## config.mk

```make
export PLATFORM = asap7
export DESIGN_NAME = iir_df2_engine
export DESIGN_NICKNAME = d
export VERILOG_FILES = /design/src/rtl/iir_pkg.sv /design/src/rtl/iir_mac.sv /design/src/rtl/iir_df2_engine.sv
export SDC_FILE = /design/constraint.sdc
export NUM_CORES = 2
export LEC_CHECK = 0
export BUFFER_PORTS_ARGS = -buffer_cell BUFx2_ASAP7_75t_R
export CAP_MARGIN = 10
export CORE_ASPECT_RATIO = 0.5
export CORE_MARGIN = 1.2
export CORE_UTILIZATION = 30
export CORNER = TC
export CTS_BUF_LIST = BUFx2_ASAP7_75t_R BUFx4_ASAP7_75t_R BUFx8_ASAP7_75t_R
export DETAILED_ROUTE_END_ITERATION = 6
export SLEW_MARGIN = 20
export SYNTH_ARGS = -nofsm -noshare
export SYNTH_HDL_FRONTEND = slang
export SYNTH_SLANG_ARGS = --single-unit
```

## constraint.sdc

```tcl
# times in ps, capacitances in fF
create_clock -name clk -period 4100 [get_ports clk]
set_input_delay 410 -clock clk [delete_from_list [all_inputs] [get_ports clk]]
set_output_delay 410 -clock clk [all_outputs]
set_load 1 [all_outputs]
```

## src/rtl/iir_pkg.sv

```systemverilog
// rtl/iir_pkg.sv - shared types, widths and rounding/saturation helper for the DF-II IIR engine
package iir_pkg;
  localparam int DATA_W    = 32;
  localparam int FRAC_W    = 16;
  localparam int ACC_W     = 72;
  localparam int MAX_ORDER = 8;

  localparam logic [1:0] COEF_SEL_A   = 2'd0;
  localparam logic [1:0] COEF_SEL_B   = 2'd1;
  localparam logic [1:0] COEF_SEL_OFS = 2'd2;

  typedef enum logic [1:0] {IDLE = 2'd0, FB = 2'd1, FF = 2'd2, OUT = 2'd3} state_e;

  typedef struct packed {
    logic              sat;
    logic [DATA_W-1:0] val;
  } rs_t;

  localparam logic signed [ACC_W-1:0] HALF_LSB =
    {{(ACC_W-FRAC_W){1'b0}}, 1'b1, {(FRAC_W-1){1'b0}}};
  localparam logic signed [ACC_W-1:0] SAT_MAX =
    {{(ACC_W-DATA_W+1){1'b0}}, {(DATA_W-1){1'b1}}};
  localparam logic signed [ACC_W-1:0] SAT_MIN =
    {{(ACC_W-DATA_W+1){1'b1}}, {(DATA_W-1){1'b0}}};

  // Half-up rounding: add half an LSB, then arithmetic shift floors the result.
  function automatic rs_t round_sat(input logic signed [ACC_W-1:0] acc);
    logic signed [ACC_W-1:0] r;
    rs_t res;
    r = (acc + HALF_LSB) >>> FRAC_W;
    res.sat = 1'b0;
    res.val = r[DATA_W-1:0];
    if (r > SAT_MAX) begin
      res.sat = 1'b1;
      res.val = SAT_MAX[DATA_W-1:0];
    end else if (r < SAT_MIN) begin
      res.sat = 1'b1;
      res.val = SAT_MIN[DATA_W-1:0];
    end
    return res;
  endfunction
endpackage

```

## src/rtl/iir_mac.sv

```systemverilog
// rtl/iir_mac.sv - single signed multiplier feeding a wide accumulator
// sum_o is the accumulator value including the current product, so the last step can be rounded the same cycle.
module iir_mac
  import iir_pkg::*;
(
  input  logic                     clk_i,
  input  logic                     rst_i,
  input  logic                     clr_i,
  input  logic                     en_i,
  input  logic                     ld_i,
  input  logic signed [ACC_W-1:0]  ld_val_i,
  input  logic signed [DATA_W-1:0] a_i,
  input  logic signed [DATA_W-1:0] b_i,
  output logic signed [ACC_W-1:0]  sum_o
);
  logic signed [2*DATA_W-1:0] prod;
  logic signed [ACC_W-1:0]    acc_q, acc_d;

  always_comb begin
    prod  = a_i * b_i;
    sum_o = acc_q + {{(ACC_W-2*DATA_W){prod[2*DATA_W-1]}}, prod};
    acc_d = acc_q;
    if (ld_i)       acc_d = ld_val_i;
    else if (clr_i) acc_d = '0;
    else if (en_i)  acc_d = sum_o;
  end

  always_ff @(posedge clk_i) begin
    if (rst_i) acc_q <= '0;
    else       acc_q <= acc_d;
  end
endmodule

```

## src/rtl/iir_df2_engine.sv

```systemverilog
// rtl/iir_df2_engine.sv - time-multiplexed direct-form-II IIR section with coefficient load and saturation
// Sequence per sample: IDLE (accept) -> FB (ORDER feedback MACs) -> FF (ORDER+1 feedforward MACs) -> OUT.
module iir_df2_engine
  import iir_pkg::*;
#(
  parameter int ORDER = 2
) (
  input  logic              clk,
  input  logic              rst,
  input  logic              in_valid,
  output logic              in_ready,
  input  logic [DATA_W-1:0] x_in,
  output logic              out_valid,
  input  logic              out_ready,
  output logic [DATA_W-1:0] y_out,
  output logic [DATA_W-1:0] w_out,
  input  logic              coef_we,
  input  logic [1:0]        coef_sel,
  input  logic [2:0]        coef_idx,
  input  logic [DATA_W-1:0] coef_data,
  output logic              coef_err,
  input  logic              clear,
  output logic              sat_flag
);
  localparam logic [3:0] ORD = 4'(ORDER);

  state_e state_q, state_d;
  logic [3:0] idx_q, idx_d;
  logic signed [DATA_W-1:0] a_q  [0:MAX_ORDER];
  logic signed [DATA_W-1:0] b_q  [0:MAX_ORDER];
  logic signed [DATA_W-1:0] dl_q [0:MAX_ORDER];
  logic signed [DATA_W-1:0] ofs_q, w_q, y_q, ofs_eff, mul_a, mul_b;
  logic sat_q, err_q, accept, last_step, idx_ok, wr_ok;
  logic mac_ld, mac_en, mac_clr;
  logic [3:0] widx;
  logic signed [DATA_W:0]   xo;
  logic signed [ACC_W-1:0]  ld_val, mac_sum;
  rs_t rs;

  assign widx      = {1'b0, coef_idx};
  assign accept    = in_valid && (state_q == IDLE);
  assign last_step = ((state_q == FB) || (state_q == FF)) && (idx_q == ORD);

  always_comb begin
    case (coef_sel)
      COEF_SEL_A:   idx_ok = (widx != 4'd0) && (widx <= ORD);
      COEF_SEL_B:   idx_ok = (widx <= ORD);
      COEF_SEL_OFS: idx_ok = 1'b1;
      default:      idx_ok = 1'b0;
    endcase
  end
  assign wr_ok = coef_we && (state_q == IDLE) && idx_ok;

  // A same-cycle offset write must already apply to the sample being accepted.
  assign ofs_eff = (wr_ok && (coef_sel == COEF_SEL_OFS)) ? coef_data : ofs_q;
  assign xo      = {x_in[DATA_W-1], x_in} + {ofs_eff[DATA_W-1], ofs_eff};
  assign ld_val  = {{(ACC_W-DATA_W-1-FRAC_W){xo[DATA_W]}}, xo, {FRAC_W{1'b0}}};
  assign rs      = round_sat(mac_sum);

  always_ff @(posedge clk) begin
    if (rst) begin
      state_q <= IDLE;
      idx_q   <= '0;
    end else begin
      state_q <= state_d;
      idx_q   <= idx_d;
    end
  end

  always_comb begin
    state_d = state_q;
    idx_d   = idx_q;
    case (state_q)
      IDLE: if (accept) begin
        state_d = FB;
        idx_d   = 4'd1;
      end
      FB: begin
        idx_d = idx_q + 4'd1;
        if (last_step) begin
          state_d = FF;
          idx_d   = 4'd0;
        end
      end
      FF: begin
        idx_d = idx_q + 4'd1;
        if (last_step) begin
          state_d = OUT;
          idx_d   = 4'd0;
        end
      end
      default: if (out_ready) state_d = IDLE;
    endcase
  end

  always_comb begin
    in_ready  = (state_q == IDLE);
    out_valid = (state_q == OUT);
    mac_ld    = 1'b0;
    mac_en    = 1'b0;
    mac_clr   = 1'b0;
    mul_a     = '0;
    mul_b     = '0;
    case (state_q)
      IDLE: mac_ld = accept;
      FB: begin
        mac_en  = 1'b1;
        mac_clr = last_step;
        mul_a   = a_q[idx_q];
        mul_b   = dl_q[idx_q - 4'd1];
      end
      FF: begin
        mac_en  = 1'b1;
        mac_clr = last_step;
        mul_a   = b_q[idx_q];
        mul_b   = (idx_q == 4'd0) ? w_q : dl_q[idx_q - 4'd1];
      end
      default: ;
    endcase
  end

  iir_mac u_mac (
    .clk_i    (clk),
    .rst_i    (rst),
    .clr_i    (mac_clr),
    .en_i     (mac_en),
    .ld_i     (mac_ld),
    .ld_val_i (ld_val),
    .a_i      (mul_a),
    .b_i      (mul_b),
    .sum_o    (mac_sum)
  );

  always_ff @(posedge clk) begin
    if (rst) begin
      for (int k = 0; k <= MAX_ORDER; k++) begin
        a_q[k]  <= '0;
        b_q[k]  <= '0;
        dl_q[k] <= '0;
      end
      ofs_q <= '0;
      w_q   <= '0;
      y_q   <= '0;
      sat_q <= 1'b0;
      err_q <= 1'b0;
    end else begin
      err_q <= coef_we && !wr_ok;
      if (wr_ok) begin
        case (coef_sel)
          COEF_SEL_A: a_q[widx] <= coef_data;
          COEF_SEL_B: b_q[widx] <= coef_data;
          default:    ofs_q     <= coef_data;
        endcase
      end
      if (last_step && rs.sat) sat_q <= 1'b1;
      if (last_step && (state_q == FB)) w_q <= rs.val;
      if (last_step && (state_q == FF)) begin
        y_q     <= rs.val;
        dl_q[0] <= w_q;
        for (int k = 1; k <= MAX_ORDER; k++) begin
          if (k < ORDER) dl_q[4'(k)] <= dl_q[4'(k-1)];
        end
      end
      if (clear && (state_q == IDLE)) begin
        for (int k = 0; k <= MAX_ORDER; k++) dl_q[k] <= '0;
        sat_q <= 1'b0;
      end
    end
  end

  assign y_out    = y_q;
  assign w_out    = w_q;
  assign coef_err = err_q;
  assign sat_flag = sat_q;
endmodule

```

==> results.json <==
{
  "clock_latency_ps": 92,
  "cpMaxStageDelayCell": "NAND2x1",
  "grt_pass1_wl_um": 37700,
  "rsz0062_at_grt": "no",
  "timing.fmax_mhz": 435,
  "hold_end": "dl_q[0][0]",
  "worst-r2r-cell-count": 45,
  "wl_m2_um": 9240,
  "worst_pin_slew_ps": 262,
  "synth_area_um2": 971,
  "postSynthCellCount": 8573,
  "dr_wl_m3_um": 12800,
  "setup_tns_ps": 0,
  "portBuffers": 142,
  "die_h_um": 42.6,
  "irDropWorstVdd_v": 0.000283,
  "r2r-start": "state_q[1]",
  "rows": 148,
  "fin_crit_sh_pct": 56.1,
  "num_vias": 70600,
  "fp.coreArea_um2": 3210,
  "cts_htree_levels": 2,
  "async_flop_share_pct": 0,
  "max_stage_delay_ps": 129,
  "yosysTopAreaCellShare_pct": 20.6,
  "finalHoldViolations": 0,
  "fin_nets": 9474,
  "placed_cell_area_um2": 970,
  "path_class": "flop to flop",
  "startpoint_type": "flop",
  "pin_count": 143,
  "grt_pass1_vias": 65200,
  "grt_usage_pct": 8.42,
  "wl_um": 25100,
  "worstHoldPathType": "flop to flop",
  "gp_congestion": 0.618,
  "cts.repair.resized": 0,
  "cp_data_required_time_ps": 4171,
  "cts.path.max_buffers": 3,
  "hold_depth": 1,
  "cts_buffers": 45,
  "cts.hold.buffers_added": 0,
  "end_kind": "flop",
  "yosysMostFrequentCell": "INVx1",
  "ant_nets": 0,
  "finalSetupViolCount": 0,
  "wl_per_cell_um": 2.80,
  "ys_seq_area_share_pct": 12.1,
  "crit_buf_inv": 9,
  "clk_pin_slew_ps": 17,
  "max_slew_margin_pct": 18.2,
  "hold_path_startpoint": "w_out[0]",
  "synth_area_leader_cell": "FAx1",
  "dieArea_um2": 3530,
  "viasPerCell": 7.86,
  "drc_errors": 0,
  "period_minus_slack_ps": 2301,
  "leakage_nw": 1070,
  "cp_max_fo": 63,
  "synth-seq-cells": 404,
  "start_util_pct": 30.2,
  "die_x_um": 82.8,
  "cts_root_buf": "BUFx8",
  "synth_cell_types": 57,
  "drtIter0Drc": 1658,
  "drive_above_1_share_pct": 35.3,
  "synth.avg_cell_area_um2": 0.113,
  "grt_start_max_net_pins": 132,
  "finalMaxSlewViolations": 0,
  "wl_m4_um": 2510,
  "synth_commonest_cells": "1,966 x INVx1, 1,042 x AND2x2, 981 x FAx1",
  "synth_nets": 9629,
  "cts_tree": "done",
  "first_pass_iters": 5,
  "syn_to_final_growth_pct": 1.32,
  "synth.area.top_cells": "FAx1 21%, DFFHQNx1 12%, AND2x2 9.4%",
  "post-cts-setup-buffers": 0,
  "ys_warn_count": 22,
  "outcome": "completed",
  "max_cap_viol_count": 0,
  "cpMostUsedCell": "FAx1",
  "power_density_nw_per_um2": 299,
  "diodes": 0,
  "finish.instance_area_um2": 984,
  "regToRegEndpoint": "w_out[10]",
  "gr-total-overflow": 0,
  "clkSinkCount": 404,
  "dp.final_hpwl_um": 20200,
  "cp.arrival_ps": 2372,
  "r2r_slack_ps": 1799,
  "cp_top_family": "simple AND/OR/NAND/NOR gates",
  "worst_clock_skew_ps": 8.64,
  "synthFlopType": "DFFHQNx1"
}
## cell usage in the layout, fill, tap and decap left out, drive strengths merged, types with 29 or more instances in the layout
master,n
INV,1979
AND2,1042
FA,981
XNOR2,485
NAND2,438
DFFHQN,404
BUF,313
OA21,304
AND3,258
AO21,248
OR3,237
MAJ,234
OAI21,214
NOR2,194
XOR2,192
OR2,133
OA211,108
OAI22,101
AO221,93
AND4,61
AOI21,55
AOI22,43
OA22,42
OR4,40
AO32,32
OA31,31
AND5,29
## how the worst max path moves through the flow
stage / startpoint / endpoint / slack, ps / depth (start not counted)
floorplan: state_q[0] / w_out[0] / 2198 / 52
global placement: idx_q[0] / y_out[13] / 1809 / 45
detailed placement: state_q[1] / w_out[5] / 1850 / 45
CTS: state_q[1] / y_out[13] / 1840 / 44
global route: state_q[1] / w_out[9] / 1723 / 45
finish: state_q[1] / w_out[10] / 1799 / 45
## layer usage
metal	global-route usage [%]	share of wire, %
M3	18.1	51
M6	0.0225	0.040
M2	19.8	37
M5	1.03	2.1
M7	0.0298	0.036
M4	1.67	10
## power breakdown
group	leakage, nW	internal (mW)	switching [mW]
registers	88.9	0.122	0.00472
logic	963	0.0281	0.0392
clock network	16.0	0.0529	0.0456
total	1070	0.203	0.0895
## cell families after synthesis
kind of cell	count (synthesis)	share of synthesized area, %
xor+xnor	677	11.2
flops	404	12.1
buf+inv	2410	12.4
simple gates	2482	23.0
compound gates	1385	17.4
fa+ha+maj	1215	23.8
## registers in the layout, summed over array words and instances, names as in the netlist, named ones only
| register | flops |
|---|---|
| b_q | 96 |
| u_mac.acc_q | 72 |
| a_q | 64 |
| dl_q | 64 |
| ofs_q | 32 |
| w_out | 32 |
| y_out | 32 |
| idx_q | 4 |
| state_q | 2 |
| coef_err | 1 |
| sat_flag | 1 |
## area by class of cell
| class | instances | area, um2 |
|---|---|---|
| clock buffers | 73 | 11.3 |
| clock inverters | 11 | 0.860 |
| fillers | 14900 | 2230 |
| inverters | 1968 | 86.1 |
| multi-input cells | 5759 | 732 |
| flip-flops and latches | 404 | 118 |
| well taps | 521 | 15.2 |
| repair buffers | 240 | 19.8 |
## through the flow
stage,total power [mW],utilization (%),std cells,setup WS (ps),hold WS (ps)
2_1_floorplan,0.186,-,8573,2198,50.5
3_3_place_gp,0.198,30.2,8888,1809,52.1
3_5_place_dp,0.198,30.2,8890,1850,52.2
4_1_cts,0.293,30.6,8974,1840,51.5
5_1_grt,0.301,30.6,8976,1723,52.9
6_report,0.294,30.6,8976,1799,51.8
Power figures use the tool's default switching activity.
